Note: the PDK is modified. The flow below ran on IHP SG13G2 with a modified .lib file, in which the cells' delays, pin capacitances and power were randomly rescaled. The results are therefore not those of the original IHP SG13G2. The other PDK files (.lef, .gds, wire RC) are unchanged.

[config.mk]
export PLATFORM = ihp-sg13g2
export DESIGN_NAME = instr_encoder
export DESIGN_NICKNAME = d
export VERILOG_FILES = /design/src/rtl/instr_encoder.sv
export SDC_FILE = /design/constraint.sdc
export NUM_CORES = 1
export LEC_CHECK = 0
export ABC_AREA = 1
export BUFFER_PORTS_ARGS = -buffer_cell sg13g2_buf_2
export CORE_AREA = 20 20 155 158
export CTS_CLUSTER_DIAMETER = 120
export DETAILED_ROUTE_END_ITERATION = 8
export DIE_AREA = 0 0 175 178
export LIB_FILES = /design/modified/sg13g2_stdcell_typ_1p20V_25C.lib
export PLACE_DENSITY = 0.52
export SYNTH_ARGS = -nofsm -noshare
export SYNTH_HDL_FRONTEND = slang
export SYNTH_SLANG_ARGS = --single-unit
[constraint.sdc]
create_clock -name clk -period 2.25 [get_ports clk]
set_clock_uncertainty 0.15 [all_clocks]
set_input_delay 0.45 -clock clk [delete_from_list [all_inputs] [get_ports clk]]
set_output_delay 0.45 -clock clk [all_outputs]
set_load 0.03 [all_outputs]
[src/rtl/instr_encoder.sv]
// RV32I field-bundle encoder and sequential instruction-memory loader.
// Accepts one field bundle per two cycles and writes the packed word at the session's next address.
module instr_encoder #(
  parameter int AW    = 8,
  parameter int DEPTH = 256
) (
  input  logic          clk,
  input  logic          rst,
  input  logic          start,
  input  logic          in_valid,
  output logic          in_ready,
  input  logic          in_last,
  input  logic [2:0]    fmt,
  input  logic [6:0]    opcode,
  input  logic [2:0]    funct3,
  input  logic [6:0]    funct7,
  input  logic [4:0]    rd,
  input  logic [4:0]    rs1,
  input  logic [4:0]    rs2,
  input  logic [31:0]   imm,
  output logic          imem_we,
  output logic [AW-1:0] imem_addr,
  output logic [31:0]   imem_wdata,
  output logic [AW:0]   count,
  output logic          done,
  output logic          full,
  output logic          err
);

  typedef enum logic [1:0] {IDLE, LOAD, WRITE, DONE} state_t;

  localparam logic [AW:0] DEPTH_C = (AW+1)'(DEPTH);
  localparam logic [31:0] NOP     = 32'h0000_0013;

  state_t        state, state_nxt;
  logic          accept;
  logic [32:0]   enc;
  logic          last_p0;
  logic [31:0]   word_p0;
  logic [AW-1:0] addr_p0;

  // True when v is the sign extension of its bits below 'sh' (v[31:sh] all equal).
  function automatic logic fits(input logic signed [31:0] v, input int sh);
    logic signed [31:0] t;
    t = v >>> sh;
    return (t == 32'sd0) || (t == -32'sd1);
  endfunction

  // Returns {error, word}; out-of-range immediates are truncated by the packing itself.
  function automatic logic [32:0] encode(
    input logic [2:0] f, input logic [6:0] op, input logic [2:0] f3,
    input logic [6:0] f7, input logic [4:0] d, input logic [4:0] s1,
    input logic [4:0] s2, input logic signed [31:0] im);
    logic [32:0] r;
    case (f)
      3'd0: r = {1'b0, f7, s2, s1, f3, d, op};
      3'd1: r = {~fits(im, 11), im[11:0], s1, f3, d, op};
      3'd2: r = {~fits(im, 11), im[11:5], s2, s1, f3, im[4:0], op};
      3'd3: r = {~fits(im, 12) | im[0], im[12], im[10:5], s2, s1, f3, im[4:1], im[11], op};
      3'd4: r = {|im[11:0], im[31:12], d, op};
      3'd5: r = {~fits(im, 20) | im[0], im[20], im[10:1], im[11], im[19:12], d, op};
      default: r = {1'b1, NOP};
    endcase
    return r;
  endfunction

  assign enc = encode(fmt, opcode, funct3, funct7, rd, rs1, rs2, $signed(imm));

  always_comb begin
    state_nxt = state;
    accept    = 1'b0;
    case (state)
      IDLE:  if (start) state_nxt = LOAD;
      LOAD: begin
        if (!start && in_valid) begin
          accept    = 1'b1;
          state_nxt = WRITE;
        end
      end
      WRITE: begin
        if (last_p0 || (count + (AW+1)'(1)) == DEPTH_C) state_nxt = DONE;
        else                                            state_nxt = LOAD;
      end
      DONE:  if (start) state_nxt = LOAD;
      default: state_nxt = IDLE;
    endcase
  end

  // p0: accepted bundle captured, written during WRITE
  always_ff @(posedge clk) begin
    if (rst) begin
      state   <= IDLE;
      count   <= '0;
      err     <= 1'b0;
      last_p0 <= 1'b0;
      word_p0 <= '0;
      addr_p0 <= '0;
    end else begin
      state <= state_nxt;
      if (start && state != WRITE) begin
        count <= '0;
        err   <= 1'b0;
      end
      if (accept) begin
        word_p0 <= enc[31:0];
        addr_p0 <= count[AW-1:0];
        last_p0 <= in_last;
        if (enc[32]) err <= 1'b1;
      end
      if (state == WRITE) count <= count + (AW+1)'(1);
    end
  end

  assign in_ready   = (state == LOAD);
  assign imem_we    = (state == WRITE);
  assign imem_addr  = addr_p0;
  assign imem_wdata = word_p0;
  assign done       = (state == DONE);
  assign full       = (count == DEPTH_C);

endmodule
[ihp-sg13g2_excerpts/config.mk]
# Excerpt of ihp-sg13g2/config.mk
# A value set with ?= is a default, which the design's own settings replace.
export DONT_USE_CELLS += \
sg13g2_lgcp_1 \
sg13g2_sighold \
sg13g2_slgcp_1 \
sg13g2_dfrbp_2
export IO_PLACER_V ?= Metal2
export IO_PLACER_H ?= Metal3
export MIN_ROUTING_LAYER    ?= Metal2
export MAX_ROUTING_LAYER    ?= Metal5
[ihp-sg13g2_excerpts/tech.lef]
# Excerpt of ihp-sg13g2/lef/sg13g2_tech.lef
LAYER Metal2
  TYPE ROUTING ;
  DIRECTION VERTICAL ;
  PITCH 0.48 ;
  WIDTH 0.20 ;
END Metal2
LAYER Metal3
  TYPE ROUTING ;
  DIRECTION HORIZONTAL ;
  PITCH 0.42 ;
  WIDTH 0.20 ;
END Metal3
LAYER Metal4
  TYPE ROUTING ;
  DIRECTION VERTICAL ;
  PITCH 0.48 ;
  WIDTH 0.20 ;
END Metal4
LAYER Metal5
  TYPE ROUTING ;
  DIRECTION HORIZONTAL ;
  PITCH 0.42 ;
  WIDTH 0.20 ;
END Metal5
# Excerpt of ihp-sg13g2/lef/sg13g2_stdcell.lef
SITE CoreSite
  CLASS CORE ;
  SIZE 0.48 BY 3.78 ;
END CoreSite
[ihp-sg13g2_excerpts/setRC.tcl]
# Excerpt of ihp-sg13g2/setRC.tcl
# Resistance in kohm and capacitance in pF, per um of wire. Final timing uses extracted values instead.
set_layer_rc -layer Metal2 -resistance 2.53519E-03 -capacitance 1.69121E-04
set_layer_rc -layer Metal3 -resistance 1.54329E-03 -capacitance 1.82832E-04
set_layer_rc -layer Metal4 -resistance 6.31424E-04 -capacitance 1.66454E-04
set_layer_rc -layer Metal5 -resistance 6.84051E-04 -capacitance 8.57431E-05
set_wire_rc -signal -resistance 2.07259E-03 -capacitance 1.73072E-04
set_wire_rc -clock -resistance 2.48603E-03 -capacitance 1.44812E-04
[ihp-sg13g2_excerpts/modified/cells.lib]
/* modified .lib (not the original values) */
/* Excerpt of the modified library that the flow read. Cells: for some kinds of gate, the type with
   the most total area after synthesis of run 1. Some cells of the worst setup path after layout of
   run 1 are included. Delay tables are given for some arcs of that path, cut to the rows and
   columns near its slews and loads. The other tables are samples, cut to their first index points.
   Other cells, attributes and tables are omitted. */
/* /design/modified/sg13g2_stdcell_typ_1p20V_25C.lib (modified) */
library (sg13g2_stdcell_typ_1p20V_25C) {
  delay_model : table_lookup;
  capacitive_load_unit (1,pf);
  leakage_power_unit : "1pW";
  time_unit : "1ns";
  voltage_unit : "1V";
  nom_voltage : 1.2;
  power_lut_template (POWER_7x7ds1) {
    variable_1 : input_transition_time;
    variable_2 : total_output_net_capacitance;
  }
  lu_table_template (TIMING_DELAY_7x7ds1) {
    variable_1 : input_net_transition;
    variable_2 : total_output_net_capacitance;
  }
  power_lut_template (passive_POWER_7x1ds1) {
    variable_1 : input_transition_time;
  }
  cell (sg13g2_a21oi_1) {
    area : 9.072;
    cell_leakage_power : 105.319;
    pin (Y) {
      direction : "output";
      function : "!((A1*A2)+B1)";
      timing () {
        related_pin : "A1";
        timing_sense : negative_unate;
        timing_type : combinational;
        cell_rise (TIMING_DELAY_7x7ds1) {
          index_1 ("0.0186, 0.0966");
          index_2 ("0.001, 0.0234, 0.039");
          values ( \
            "0.0356518, 0.135814, 0.204239", \
            "0.0552123, 0.160483, 0.22923" \
          );
        }
      }
      internal_power () {
        related_pin : "B1";
        rise_power (POWER_7x7ds1) {
          index_1 ("0.0186, 0.0966");
          index_2 ("0.001, 0.0234");
          values ( \
            "0.0035497, 0.00425793", \
            "0.00345561, 0.00386402" \
          );
        }
      }
    }
    pin (A1) {
      direction : "input";
      capacitance : 0.00277281;
      rise_capacitance : 0.00274705;
      fall_capacitance : 0.00279857;
    }
    pin (A2) {
      direction : "input";
      capacitance : 0.00280553;
      rise_capacitance : 0.00284815;
      fall_capacitance : 0.00276291;
    }
    pin (B1) {
      direction : "input";
      capacitance : 0.00264803;
      rise_capacitance : 0.0027129;
      fall_capacitance : 0.00258317;
    }
  }
  cell (sg13g2_and3_1) {
    area : 12.7008;
    cell_leakage_power : 76.2642;
    pin (X) {
      direction : "output";
      function : "(A*B*C)";
      timing () {
        related_pin : "A";
        timing_sense : positive_unate;
        timing_type : combinational;
        cell_rise (TIMING_DELAY_7x7ds1) {
          index_1 ("0.0186, 0.0966");
          index_2 ("0.001, 0.0234, 0.039");
          values ( \
            "0.0764153, 0.140682, 0.17805", \
            "0.103445, 0.168145, 0.205759" \
          );
        }
      }
    }
    pin (A) {
      direction : "input";
      capacitance : 0.00220608;
      rise_capacitance : 0.00219988;
      fall_capacitance : 0.00221226;
    }
    pin (B) {
      direction : "input";
      capacitance : 0.00218754;
      rise_capacitance : 0.00222418;
      fall_capacitance : 0.00215089;
    }
    pin (C) {
      direction : "input";
      capacitance : 0.00219456;
      rise_capacitance : 0.00224165;
      fall_capacitance : 0.00214746;
    }
  }
  cell (sg13g2_buf_2) {
    area : 9.072;
    pin (X) {
      direction : "output";
      function : "A";
      timing () {
        related_pin : "A";
        timing_sense : positive_unate;
        timing_type : combinational;
        cell_rise (TIMING_DELAY_7x7ds1) {
          index_1 ("0.0966, 0.174, 0.3294");
          index_2 ("0.001, 0.0468");
          values ( \
            "0.0916382, 0.161429", \
            "0.115378, 0.18662", \
            "0.149736, 0.225123" \
          );
        }
      }
    }
    pin (A) {
      direction : "input";
      capacitance : 0.00188587;
      rise_capacitance : 0.00191736;
      fall_capacitance : 0.00185437;
    }
  }
  cell (sg13g2_buf_8) {
    area : 23.5872;
    cell_leakage_power : 332.491;
    pin (X) {
      direction : "output";
      function : "A";
    }
    pin (A) {
      direction : "input";
      capacitance : 0.00616736;
      rise_capacitance : 0.00627037;
      fall_capacitance : 0.00606436;
    }
  }
  cell (sg13g2_dfrbpq_1) {
    area : 48.9888;
    cell_leakage_power : 377.782;
    pin (Q) {
      direction : "output";
      function : "IQ";
      timing () {
        related_pin : "CLK";
        timing_sense : non_unate;
        timing_type : rising_edge;
        cell_fall (TIMING_DELAY_7x7ds1) {
          index_1 ("0.0186, 0.0966");
          index_2 ("0.0234, 0.039");
          values ( \
            "0.148474, 0.173049", \
            "0.175266, 0.199938" \
          );
        }
      }
    }
    pin (CLK) {
      direction : "input";
      capacitance : 0.00288047;
      rise_capacitance : 0.00308812;
      fall_capacitance : 0.0026382;
      internal_power () {
        rise_power (passive_POWER_7x1ds1) {
          index_1 ("0.0186, 0.0966");
          values ( \
            "0.0197738, 0.0190823" \
          );
        }
      }
    }
    pin (D) {
      direction : "input";
      capacitance : 0.0014764;
      rise_capacitance : 0.00146591;
      fall_capacitance : 0.00148691;
    }
    pin (RESET_B) {
      direction : "input";
      capacitance : 0.00529013;
      rise_capacitance : 0.00530045;
      fall_capacitance : 0.00528152;
    }
    ff (IQ,IQN) {
      clear : "RESET_B'";
      clocked_on : "CLK";
      next_state : "D";
    }
  }
  cell (sg13g2_inv_1) {
    area : 5.4432;
    cell_leakage_power : 30.2415;
    pin (Y) {
      direction : "output";
      function : "!(A)";
      timing () {
        related_pin : "A";
        timing_sense : negative_unate;
        timing_type : combinational;
        cell_rise (TIMING_DELAY_7x7ds1) {
          index_1 ("0.0186, 0.0966, 0.174");
          index_2 ("0.001, 0.0234");
          values ( \
            "0.0213873, 0.0882928", \
            "0.0414267, 0.132474", \
            "0.0514377, 0.167471" \
          );
        }
      }
    }
    pin (A) {
      direction : "input";
      capacitance : 0.00246601;
      rise_capacitance : 0.00251051;
      fall_capacitance : 0.00242151;
    }
  }
  cell (sg13g2_nand2_1) {
    area : 7.2576;
    cell_leakage_power : 60.9342;
    pin (Y) {
      direction : "output";
      function : "!(A*B)";
      internal_power () {
        related_pin : "B";
        rise_power (POWER_7x7ds1) {
          index_1 ("0.0186, 0.0966, 0.174");
          index_2 ("0.001, 0.0234");
          values ( \
            "0.00218669, 0.00235208", \
            "0.00201568, 0.00219948", \
            "0.0021461, 0.00213035" \
          );
        }
      }
    }
    pin (A) {
      direction : "input";
      capacitance : 0.00213559;
      rise_capacitance : 0.00216645;
      fall_capacitance : 0.00210472;
    }
    pin (B) {
      direction : "input";
      capacitance : 0.00220381;
      rise_capacitance : 0.00229106;
      fall_capacitance : 0.00211655;
    }
  }
  cell (sg13g2_nand4_1) {
    area : 10.8864;
    pin (Y) {
      direction : "output";
      function : "!(A*B*C*D)";
      timing () {
        related_pin : "A";
        timing_sense : negative_unate;
        timing_type : combinational;
        cell_fall (TIMING_DELAY_7x7ds1) {
          index_1 ("0.0186, 0.0966, 0.174");
          index_2 ("0.001, 0.0234");
          values ( \
            "0.0417138, 0.172433", \
            "0.0607972, 0.196736", \
            "0.0742432, 0.221004" \
          );
        }
      }
    }
    pin (A) {
      direction : "input";
      capacitance : 0.00212456;
      rise_capacitance : 0.00214783;
      fall_capacitance : 0.00210129;
    }
    pin (B) {
      direction : "input";
      capacitance : 0.00222765;
      rise_capacitance : 0.00229917;
      fall_capacitance : 0.00215613;
    }
    pin (C) {
      direction : "input";
      capacitance : 0.00224151;
      rise_capacitance : 0.00232243;
      fall_capacitance : 0.00216059;
    }
    pin (D) {
      direction : "input";
      capacitance : 0.00221951;
      rise_capacitance : 0.00230974;
      fall_capacitance : 0.00212929;
    }
  }
  cell (sg13g2_nor2_1) {
    area : 7.2576;
    cell_leakage_power : 67.168;
    pin (Y) {
      direction : "output";
      function : "!(A+B)";
      timing () {
        related_pin : "A";
        timing_sense : negative_unate;
        timing_type : combinational;
        cell_rise (TIMING_DELAY_7x7ds1) {
          index_1 ("0.0186, 0.0966, 0.174");
          index_2 ("0.001, 0.0234");
          values ( \
            "0.0314609, 0.129688", \
            "0.049208, 0.15303", \
            "0.058851, 0.173397" \
          );
        }
      }
    }
    pin (A) {
      direction : "input";
      capacitance : 0.00237173;
      rise_capacitance : 0.0023495;
      fall_capacitance : 0.00239396;
    }
    pin (B) {
      direction : "input";
      capacitance : 0.00227687;
      rise_capacitance : 0.00233436;
      fall_capacitance : 0.00221937;
    }
  }
  cell (sg13g2_o21ai_1) {
    area : 9.072;
    cell_leakage_power : 70.9184;
    pin (Y) {
      direction : "output";
      function : "!((A1+A2)*B1)";
      timing () {
        related_pin : "A1";
        timing_sense : negative_unate;
        timing_type : combinational;
        cell_rise (TIMING_DELAY_7x7ds1) {
          index_1 ("0.0186, 0.0966");
          index_2 ("0.001, 0.0234, 0.039");
          values ( \
            "0.0494627, 0.165484, 0.244928", \
            "0.0705577, 0.189464, 0.269117" \
          );
        }
      }
    }
    pin (A1) {
      direction : "input";
      capacitance : 0.0028321;
      rise_capacitance : 0.00290991;
      fall_capacitance : 0.00275429;
    }
    pin (A2) {
      direction : "input";
      capacitance : 0.0028061;
      rise_capacitance : 0.00296313;
      fall_capacitance : 0.00264907;
    }
    pin (B1) {
      direction : "input";
      capacitance : 0.00269609;
      rise_capacitance : 0.00277168;
      fall_capacitance : 0.0026205;
    }
  }
  cell (sg13g2_tiehi) {
    area : 7.2576;
    cell_leakage_power : 45.8722;
    pin (L_HI) {
      direction : "output";
      function : "1";
    }
  }
}
The following results are with the modified .lib, not the original.
After elaboration in Yosys (flattened, before gate mapping)
Index checks and enable logic that the tools add are counted.
{"block": "op_classes", "n_bitwise": 5, "n_eq_ne": 16, "muxes": 12, "add_sub_neg": 1, "reduce_logical": 16}
{"op": "$pmux 33 s6", "count": 1}
{"op": "$logic_not 32->1", "count": 3}
{"op": "$eq 21x1->1 const B", "count": 1}
{"op": "$eq 20x1->1 const B", "count": 1}
{"op": "$eq 9x9->1 const B", "count": 2}
{"op": "$mux 9", "count": 2}
{"op": "$eq 12x1->1 const B", "count": 1}
{"op": "$reduce_or 12->1", "count": 1}
{"op": "$add 9x1->9 const B", "count": 1}
{"op": "$eq 3x2->1 const B", "count": 2}
{"op": "$eq 3x3->1 const B", "count": 2}
{"op": "$mux 2", "count": 3}
{"op": "$pmux 2 s3", "count": 1}
{"op": "$mux 1", "count": 5}
{"op": "$eq 2x2->1 const B", "count": 2}
{"op": "$logic_or 1x1->1", "count": 4}
{"op": "$ne 2x1->1 const B", "count": 2}
{"op": "$eq 3x1->1 const B", "count": 1}
{"op": "$logic_not 3->1", "count": 1}
{"op": "$not 1->1", "count": 3}
{"op": "$eq 2x1->1 const B", "count": 1}
{"op": "$logic_and 1x1->1", "count": 2}
{"op": "$logic_not 2->1", "count": 1}
{"op": "$ne 2x2->1 const B", "count": 1}
{"op": "other kinds (5)", "count": 6}
{"block": "totals", "out_inout_bits": 54, "register_bits": 53}

Depth between registers and ports, before layout
Gate-level depths: netlist of run 1.
{"block": "depth", "word_depth": 7, "mapped_depth": 12}

Least setup slack after synthesis of run 1
No wires, ideal clock.
{"block": "synth_timing", "path_kind": "register to output", "start": "register count[0]", "end": "output port full", "arrival_time_ps": 617, "stages_incl_launch_ff": 4, "t_required_ps": 1650, "setup_slack_ps": 1033, "path_buffers": 0, "cell_sequence": "dfrbpq_1 -> nor2_1 -> nand4_1 -> nor4_1"}
{"block": "synth_between", "elab_chain_cells": 1}
{"element": "from (decl)", "line": "24", "rtl": "output logic [AW:0] count,"}
{"element": "from (signal assigned)", "line": "110", "rtl": "if (state == WRITE) count <= count + (AW+1)'(1);"}
{"element": "$eq 9x9->1", "line": "119", "rtl": "assign full = (count == DEPTH_C);"}
{"element": "to (decl)", "line": "26", "rtl": "output logic full,"}
No other way between the ends.

Final worst setup path of run 1
Same ends and word-level chain as after synthesis.

The excerpt's cells in the synthesized netlist of run 1
{"cell_type": "dfrbpq_1", "count": 53, "total_area_um2": 2596.4}
{"cell_type": "a21oi_1", "count": 55, "total_area_um2": 499.0}
{"cell_type": "nand2_1", "count": 51, "total_area_um2": 370.1}
{"cell_type": "o21ai_1", "count": 38, "total_area_um2": 344.7}
{"cell_type": "nor2_1", "count": 45, "total_area_um2": 326.6}
{"cell_type": "buf_8", "count": 7, "total_area_um2": 165.1}
{"cell_type": "inv_1", "count": 23, "total_area_um2": 125.2}
{"cell_type": "nand4_1", "count": 4, "total_area_um2": 43.5}
{"cell_type": "buf_2", "count": 4, "total_area_um2": 36.3}
{"cell_type": "and3_1", "count": 1, "total_area_um2": 12.7}
{"cell_type": "tiehi", "count": 1, "total_area_um2": 7.3}
{"cell_type": "other types (14)", "count": 79, "total_area_um2": 810.2}
{"cell_type": "total", "count": 361, "total_area_um2": 5337.2}

Cell delays on the worst setup path of the routed design of run 1
Loads are pin plus wire capacitance. Wire resistance can move a delay away from a plain table lookup.
{"block": "layout_path_start", "path_kind": "register to output", "launch_clk_at_ns": 0.2162}
{"cell_type": "dfrbpq_1", "arc": "CLK to Q", "edge_in_out": "rise to fall", "input_wire_delay_ns": 0.0000, "input_transition_ns": 0.0484, "load_cap_pF": 0.0344, "cell_delay_ns": 0.1756, "t_out_ns": 0.3918}
{"cell_type": "nor2_1", "arc": "A to Y", "edge_in_out": "fall to rise", "input_wire_delay_ns": 0.0009, "input_transition_ns": 0.0788, "load_cap_pF": 0.0062, "cell_delay_ns": 0.0688, "t_out_ns": 0.4615}
{"cell_type": "nand4_1", "arc": "A to Y", "edge_in_out": "rise to fall", "input_wire_delay_ns": 0.0000, "input_transition_ns": 0.0543, "load_cap_pF": 0.0039, "cell_delay_ns": 0.0678, "t_out_ns": 0.5293}
{"cell_type": "nor4_1", "arc": "D to Y", "edge_in_out": "fall to rise", "input_wire_delay_ns": 0.0000, "input_transition_ns": 0.0613, "load_cap_pF": 0.0059, "cell_delay_ns": 0.1078, "t_out_ns": 0.6372}
{"cell_type": "buf_2", "arc": "A to X", "edge_in_out": "rise to rise", "input_wire_delay_ns": 0.0001, "input_transition_ns": 0.1188, "load_cap_pF": 0.0346, "cell_delay_ns": 0.1496, "t_out_ns": 0.7869}
{"block": "layout_capture", "arrival_time_ns": 0.7874, "t_required_ns": 1.6500, "setup_slack_ns": 0.8626}

The following results are with the modified .lib, not the original.
==> results by group, run 1 <==
Run status
  – Status: finished, final reports clean

Timing
  – Post-route setup TNS: 0 ns
  – Worst slew pin tran: 0.376 ns
  – Relative slew slack: 0.850
  – Final Hold Viols: 0
  – Max Clk Rate: 721 MHz
  – Max-slew violations: 0
  – Endpoints failing setup: 0
  – RSZ-0062 raised after global routing: false
  – Period utilization: 0.617
  – Min cycle time layout: 1.39 ns
  – Max-fanout violation count: 0

Placed design
  – Port buffer count: 125
  – GP Congestion: 0.569
  – Dpl hpwl: 12.9 mm

Routing
  – Vias/cell: 5.35
  – Drt wl/cell: 27.4 microns
  – DRC: 0
  – Post-route ant nets: 0
  – Pre-antenna DRT Iters: 4
  – DR vias: 2976
  – Routed Wire Length: 15.3 mm
  – Metal4 wire len: 123 microns
  – Drt first-iter violations: 113
  – Metal2 WL: 8.25 mm
  – WL Metal3: 6.89 mm

Pwr
  – Cell Int Power: 0.00268 W
  – Leakage power: 536 nW
  – Comb pwr share: 0.082
  – Peak supply drop: 6390 uV
  – Register share of total power: 0.777
  – PwrDens: 440 mW/mm^2
  – Sw Share: 0.119
  – NetSw: 0.000363 W
  – Clock power frac: 0.140

Synthesis
  – Yosys cell types: 25
  – Cell accounting for the most synthesized area: dfrbpq_1
  – Syn. warnings: 1
  – Post-synth top cells: a21oi_1, dfrbpq_1, nand2_1, nor2_1, o21ai_1
  – Synthesized area per cell: 14.8 sq um
  – Synth area leaders: dfrbpq_1, a21oi_1, nand2_1
  – Seq/Total Area, Yosys: 0.486
  – Ys flop type: dfrbpq_1
  – Cell area after synthesis: 0.00534 sq mm
  – Cells after synthesis: 361
  – Yosys top cell area share: 0.486
  – Count leader, synth: a21oi_1
  – Register bit count reported by yosys: 53

Job
  – Max-cap violation count: 0

Hold path
  – Worst hold endpoint: err
  – Hold WC Path Type: flop to flop
  – Hold path cells: 2
  – Hold Path Origin: err

Floorplanning
  – Die width: 175 microns
  – Die Footprint: 0.0312 sq mm
  – Die height: 178 microns
  – Core Box Area: 0.0178 sq mm
  – Rows: 35
  – N_taps: 0
  – Initial Util: 0.300
  – # IOs: 126

Cells and area
  – # diodes: 0
  – Synthesis-to-layout area growth: 29.9%
  – Multi-input gate area: 0.00230 sq mm
  – Fillcell total: 1209
  – Fraction of final layout cells sized beyond drive strength 1: 0.270
  – Fin util: 0.390
  – Sequential cell area: 0.00260 sq mm
  – Final net count: 627

Clock tree
  – Clock Path Buffers: 2
  – Clk Latency, worst-skew pair: 0.22 ns
  – Root Buffer: buf_4
  – Setup bufs post-CTS: 0
  – Post-CTS sizing: 0
  – # hold bufs at CTS: 0
  – Clock transition at path regs: 0.05 ns
  – H-tree Lvls: 3
  – TritonCTS clock tree: done
  – CTS Buf Count: 9
  – Clock Sinks: 53

Setup path
  – Critical path arrival: 0.79 ns
  – Worst reg-to-reg setup slack: 1.02 ns
  – Crit. End Element: output port
  – Crit Path Category: flop to output port
  – CP required: 1.65 ns
  – CP max FO: 7
  – Crit path launch type: flop
  – Worst R2R End: imem_addr[6]
  – Crit path from: count[0]
  – R2R cell count: 7
  – Reg2Reg Launch Point: state[0]

Global routing
  – Pin count of the biggest net entering global routing: 9
  – Total GRT Usage: 0.0661
  – Vias in the first global route: 3169
  – First-pass GRT wire length: 22.4 mm
  – Total congestion overflow: 0
  – Initial antenna violation count: 0
==> worst max path at each step <==
stage | endpoint | slack, ns | cells after the start
floorplan | full | 1.03 | 3
global placement | imem_addr[6] | 0.72 | 8
detailed placement | imem_addr[6] | 0.68 | 8
CTS | full | 0.83 | 4
global route | full | 0.75 | 4
finish | full | 0.86 | 4
==> cell type report <==
class                      instances  area share
sequential                        53       0.374
timing repair buffer             149       0.189
multi-input combinational        261       0.332
tie                               53      0.0555
inverter                          28      0.0243
clock buffer                      12      0.0251
==> power by group through the flow <==
| stage | clock network, W | registers (W) | logic [W] |
|---|---|---|---|
| floorplan | 0 | 0.00243 | 0.000115 |
| global placement | 0 | 0.00240 | 0.000250 |
| detailed placement | 0 | 0.00240 | 0.000251 |
| CTS | 0.000450 | 0.00237 | 0.000252 |
| global route | 0.000480 | 0.00237 | 0.000278 |
| finish | 0.000428 | 0.00237 | 0.000251 |
==> cells by family (layout without fill, tap and decap cells) <==
group | count (synthesis) | count (layout) | synth area share
and+or+nand+nor | 141 | 141 | 0.213
AOI/OAI and AO/OA | 120 | 120 | 0.217
buffers and inverters | 46 | 189 | 0.0816
DFF | 53 | 53 | 0.486
other | 1 | 53 | 0.00136
==> state kept, by name, summed over array words and instances, names as in the netlist <==
signal / cells
count: 9
err: 1
imem_addr: 8
imem_wdata: 32
last_p0: 1
state: 2
==> through the flow <==
step / std cells / hold WS (ns) / power, W / setup slack, ns / instance area [sq um]
after floorplan: 413 / 0.0446 / 0.00255 / 1.03 / 5720
after global placement: 544 / 0.0484 / 0.00265 / 0.717 / 6760
after detailed placement: 544 / 0.0461 / 0.00266 / 0.681 / 6760
after CTS: 556 / 0.0574 / 0.00307 / 0.826 / 6930
after global routing: 556 / 0.0729 / 0.00312 / 0.753 / 6930
final: 556 / 0.0520 / 0.00305 / 0.863 / 6930
==> routing by layer <==
metal,share of wire,vias up,GRT usage
Metal2,0.54,1318,0.167
Metal4,0.0081,0,0
Metal1,-,1623,-
Metal3,0.45,35,0.105
Metal5,0,-,0
==> critical path, cell delays in order, from the launching register on <==
cell and delay (ns):
dfrbpq_1 0.18, nor2_1 0.07, nand4_1 0.07, nor4_1 0.11
buf_2 0.15
==> layout by cell type, fill, tap and decap left out <==
master    Yosys  layout
and3_1        1       1
nand2_1      51      51
inv_1        23      23
o21ai_1      38      38
nand4_1       4       4
tiehi         1      53
nor2_1       45      45
nor2_2        4       4
buf_1         5      22
nand2b_1      4       4
a22oi_1      21      21
buf_4         2      12
nor4_1        3       3
nor2b_2       2       2
inv_2         3       3
a221oi_1      6       6
a21oi_1      55      55
nand3b_1      1       1
inv_4         2       2
buf_2         4     127
nor3_1       13      13
dfrbpq_1     53      53
nor2b_1       5       5
nand3_1       8       8
Power figures use the tool's default switching activity.
==> run 2: changes to the inputs <==
- PLACE_DENSITY: 0.52 -> 0.54
- clock period: 2.25 -> 1.2 ns (I/O delays scaled with it)
The following results are with the modified .lib, not the original.
==> run 2 against run 1 <==
  * Global-route usage about the same
  * Cell area up 3.3%
  * First-iteration DRC count up 4.4%
  * Count of clock-buffer cells in the layout unchanged
  * Power up 88%
  * Setup slack worse by 0.79 ns
  * Flip-flop and latch count unchanged
  * Sequential share of layout area down 1.1 points
  * Die area unchanged
  * Cell count up 3.8%
  * Largest power group unchanged
==> results by group, run 2 (synthesis gave the netlist of run 1 again) <==
Pwr
  – Leakage power: 524 nW
  – Comb pwr share: 0.085
  – Peak supply drop: 7420 uV
  – Sw Share: 0.120
  – Register share of total power: 0.775
  – Cell Int Power: 0.00505 W
  – Clock power frac: 0.141
  – NetSw: 0.000687 W
  – PwrDens: 801 mW/mm^2

Global routing
  – First-pass GRT wire length: 22.5 mm
  – GR Metal4 Demand/Resource: 0
  – Total GRT Usage: 0.0661
  – Vias in the first global route: 3320
  – Pin count of the biggest net entering global routing: 9
  – Metal3 Track Usage GR: 0.110
  – Initial antenna violation count: 0
  – Total congestion overflow: 0
  – GR Util Metal2: 0.161
  – Top Usage Layer GRT: Metal2

Clock tree
  – H-tree Lvls: 3
  – Clock Sinks: 53
  – Clk Latency, worst-skew pair: 0.22 ns
  – Clock Path Buffers: 2
  – CTS Buf Count: 9
  – TritonCTS clock tree: done
  – Root Buffer: buf_4
  – Clock transition at path regs: 0.05 ns

Floorplanning
  – Core Box Area: 0.0178 sq mm
  – Die Footprint: 0.0312 sq mm
  – Die height: 178 microns
  – Die width: 175 microns
  – Rows: 35
  – # IOs: 126
  – Initial Util: 0.300
  – N_taps: 0

Cells and area
  – Synthesis-to-layout area growth: 34.2%
  – Most frequent cells in the layout: buf_2, a21oi_1, tiehi, nand2_1, dfrbpq_1
  – Final net count: 648
  – Most common cell after layout, fill and taps aside: buf_2
  – Fin util: 0.403
  – # diodes: 0
  – Fraction of final layout cells sized beyond drive strength 1: 0.281
  – Max reg flops: 32
  – Cell area after layout: 0.00716 sq mm
  – Fillcell total: 1216

Routing
  – DR vias: 3110
  – Vias/cell: 5.39
  – Post-route ant nets: 0
  – Routed Wire Length: 15.1 mm
  – Drt first-iter violations: 118
  – Drt wl/cell: 26.2 microns
  – DRC: 0
  – Pre-antenna DRT Iters: 4

Timing
  – Max Clk Rate: 890 MHz
  – Relative slew slack: 0.939
  – Min Hold Slack: 0.0126 ns
  – Max-slew violations: 0
  – Period utilization: 0.937
  – Min cycle time layout: 1.12 ns
  – Worst slew pin tran: 0.152 ns
  – Post-route setup TNS: 0 ns
  – Final Hold Viols: 0
  – Max-fanout violation count: 0
  – Endpoints failing setup: 0

Setup path
  – Critical path arrival: 0.73 ns
  – Crit. End Element: output port
  – R2R cell count: 6
  – Critical Path, Cell by Cell: nor2_2 > nand4_1 > nor4_2 > buf_8
  – Slowest CP cell: dfrbpq_2
  – Worst R2R End: imem_wdata[23]
  – Reg2Reg Launch Point: state[0]
  – Crit path launch type: flop
  – Worst reg-to-reg setup slack: 0.18 ns
  – Crit path from: count[0]
  – CP required: 0.81 ns
  – Crit Path Category: flop to output port
  – Setup crit end: full
  – CP max FO: 6
  – Slowest Stage Delay on Critical Path: 0.15 ns

Placed design
  – GP Congestion: 0.578
  – Dpl hpwl: 12.5 mm
  – Post-placement cell area: 0.00684 sq mm
  – Port buffer count: 125

Run status
  – Status: finished, final reports clean

Hold path
  – Hold WC Path Type: primary input to flop
  – Hold path cells: 3

Job
  – Max-cap violation count: 0
[run 2: area by class of cell]
class | instances | area [sq um] | share of cell area
clock buffer | 12 | 174 | 0.0243
inverter | 28 | 172 | 0.0241
multi-input combinational | 261 | 2310 | 0.323
sequential | 53 | 2610 | 0.364
tie | 53 | 385 | 0.0537
timing repair buffer | 170 | 1510 | 0.211
[run 2: worst min path at each step]
stage	startpoint	to	slack, ns
3_5_place_dp	err	err	0.04
3_3_place_gp	err	err	0.04
2_1_floorplan	last_p0	last_p0	0.04
5_1_grt	opcode[3]	imem_wdata[3]	0.0004
6_report	opcode[3]	imem_wdata[3]	0.01
4_1_cts	opcode[6]	imem_wdata[6]	0.004
[run 2: per-layer routing]
layer / vias to the layer above / share of wire / wire, microns
Metal5: - / 0.00079 / 12
Metal1: 1665 / - / -
Metal2: 1398 / 0.52 / 7850
Metal4: 2 / 0.016 / 242
Metal3: 45 / 0.46 / 7000
[run 2: what timing repair did]
action                                  CTS  global route
endpoints found under the setup margin    0             1
hold endpoints to repair                  0             3
resized for setup                         0            11
setup buffers                             0             8
hold buffers                              0             3
[run 2: metrics by stage]
stage	instances	power [W]	setup slack, ns
final	577	0.00574	0.0759
after global routing	577	0.00588	-0.00188
after CTS	566	0.00575	0.00589
after detailed placement	554	0.00498	0.0926
after global placement	554	0.00498	0.126
after floorplan	413	0.00477	0.193
[run 2: power by group through the flow]
stage               combinational, W  sequential, W  clock, W
finish                      0.000487        0.00444  0.000807
CTS                         0.000478        0.00444  0.000837
detailed placement          0.000476        0.00451         0
global route                0.000538        0.00444  0.000906
floorplan                   0.000216        0.00456         0
global placement            0.000474        0.00451         0
[run 2: critical path: cells and delay by family, from the launching register on]
family	cells	cell delay [ns]
simple gates	3	0.25
flops	1	0.15
buf+inv	1	0.11
==> run 3: changes to the inputs <==
- RECOVER_POWER: unset -> 100
The following results are with the modified .lib, not the original.
==> run 3 against run 2 <==
  * Sequential power hardly changed
  * Core utilization down 0.60 points
  * Power decreased by 0.38%
  * Setup slack got worse by 0.0016 ns
  * Register-to-register slack got worse by 0.04 ns
  * Die area unchanged
  * Sequential share of layout area up 0.53 points
  * Largest cell class unchanged
==> results by group, run 3 (synthesis gave the netlist of run 1 again) <==
Run status
  – Status: finished, final reports clean

Cells and area
  – Most common cell after layout, fill and taps aside: buf_1
  – Final net count: 648
  – Most frequent cells in the layout: buf_1, buf_2, a21oi_1, tiehi, nand2_1
  – Fillcell total: 1227
  – Fin util: 0.397
  – Final std cells w/o fill: 577
  – Fraction of final layout cells sized beyond drive strength 1: 0.182
  – Synthesis-to-layout area growth: 32.2%
  – # diodes: 0
  – Max reg flops: 32

Setup path
  – Crit path from: count[0]
  – Setup crit end: full
  – Worst Path Buf+Inv: 1
  – CP max FO: 6
  – Critical path arrival: 0.74 ns
  – Slowest Stage Delay on Critical Path: 0.15 ns
  – Top delay family on crit path: simple AND/OR/NAND/NOR gates
  – Slowest CP cell: dfrbpq_2
  – Worst reg-to-reg setup slack: 0.14 ns
  – Crit Path Category: flop to output port
  – Worst R2R End: imem_wdata[19]
  – CP Depth: 4
  – Reg2Reg Launch Point: state[0]
  – Crit. End Element: output port
  – Crit path launch type: flop
  – CP required: 0.81 ns
  – Critical Path, Cell by Cell: nor2_2 > nand4_1 > nor4_2 > buf_8
  – R2R cell count: 7

Clock tree
  – TritonCTS clock tree: done
  – Clock Path Buffers: 2
  – Clock Sinks: 53
  – Clock transition at path regs: 0.05 ns
  – Clk Latency, worst-skew pair: 0.22 ns
  – H-tree Lvls: 3
  – Root Buffer: buf_4
  – CTS Buf Count: 9

Routing
  – Post-route ant nets: 0
  – Pre-antenna DRT Iters: 4
  – Routed Wire Length: 15.1 mm
  – Drt wl/cell: 26.1 microns
  – DRC: 0
  – DR vias: 3098
  – Drt first-iter violations: 157
  – Vias/cell: 5.37

Placed design
  – Placed cells: 554
  – Port buffer count: 125
  – Pre-CTS WS: 0.0926 ns
  – Dpl hpwl: 12.5 mm
  – GP Congestion: 0.578

Floorplanning
  – Initial Util: 0.300
  – Die Footprint: 0.0312 sq mm
  – Rows: 35
  – # IOs: 126
  – Die width: 175 microns
  – Die height: 178 microns
  – N_taps: 0
  – Core Box Area: 0.0178 sq mm

Timing
  – Endpoints failing setup: 0
  – Worst slew pin tran: 0.172 ns
  – Max-slew violations: 0
  – Max-fanout violation count: 0
  – Min setup slack post-route: 0.0742 ns
  – Period utilization: 0.938
  – Relative slew slack: 0.931
  – Min cycle time layout: 1.13 ns
  – Final Hold Viols: 0
  – Post-route setup TNS: 0 ns
  – Min Hold Slack: 0.0143 ns
  – Max Clk Rate: 888 MHz

Global routing
  – First-pass GRT wire length: 22.5 mm
  – Initial antenna violation count: 0
  – Total GRT Usage: 0.0661
  – Vias in the first global route: 3320
  – Total congestion overflow: 0
  – Pin count of the biggest net entering global routing: 9

Hold path
  – Hold WC Path Type: primary input to flop

Pwr
  – PwrDens: 810 mW/mm^2
  – Peak supply drop: 6300 uV
  – Leakage power: 526 nW

Job
  – Max-cap violation count: 0
## run 3: cell type report
cell class	count	area, sq um	area share
Inverter	28	172	0.0244
Timing Repair Buffer	170	1410	0.200
Tie cell	53	385	0.0545
Sequential cell	53	2600	0.369
Multi-Input combinational cell	261	2310	0.327
Clock buffer	12	174	0.0247
## run 3: worst min path at each step
stage / endpoint / start / slack, ns / cells past startpoint
5_1_grt: imem_wdata[3] / opcode[3] / 0.0004 / 3
6_report: imem_wdata[3] / opcode[3] / 0.01 / 3
4_1_cts: imem_wdata[6] / opcode[6] / 0.004 / 3
3_5_place_dp: err / err / 0.04 / 2
3_3_place_gp: err / err / 0.04 / 2
2_1_floorplan: last_p0 / last_p0 / 0.04 / 2
## run 3: report_power, final
group          switching, W  total, W  internal (W)
Sequential        0.0000216   0.00444       0.00442
Clock              0.000393  0.000804      0.000411
Combinational      0.000269  0.000469      0.000200
Total              0.000683   0.00572       0.00503
## run 3: routing by layer
layer   vias to the layer above  GRT usage  routed length (microns)  part of all wire
Metal1                     1670          -                        -                 -
Metal2                     1385      0.161                     7680              0.51
Metal3                       43      0.110                     7060              0.47
Metal4                        0          0                      339             0.022
Metal5                        -          0                        0                 0
## run 3: through the flow
| step | total power, W | cell area, sq um |
|---|---|---|
| 2_1_floorplan | 0.00477 | 5720 |
| 3_3_place_gp | 0.00498 | 6840 |
| 3_5_place_dp | 0.00498 | 6840 |
| 4_1_cts | 0.00575 | 7010 |
| 5_1_grt | 0.00586 | 7050 |
| 6_report | 0.00572 | 7050 |
## run 3: tightest hold or removal path: stages
cell	delay, ns
buf_2	0.06
a21oi_1	0.05
nor3_1	0.02
## run 3: repair_timing
action | 4_1_cts | 5_1_grt
hold endpoints to repair | 0 | 3
endpoints found under the setup margin | 0 | 1
setup buffers | 0 | 8
gates resized for setup | 0 | 11
hold buffers | 0 | 3
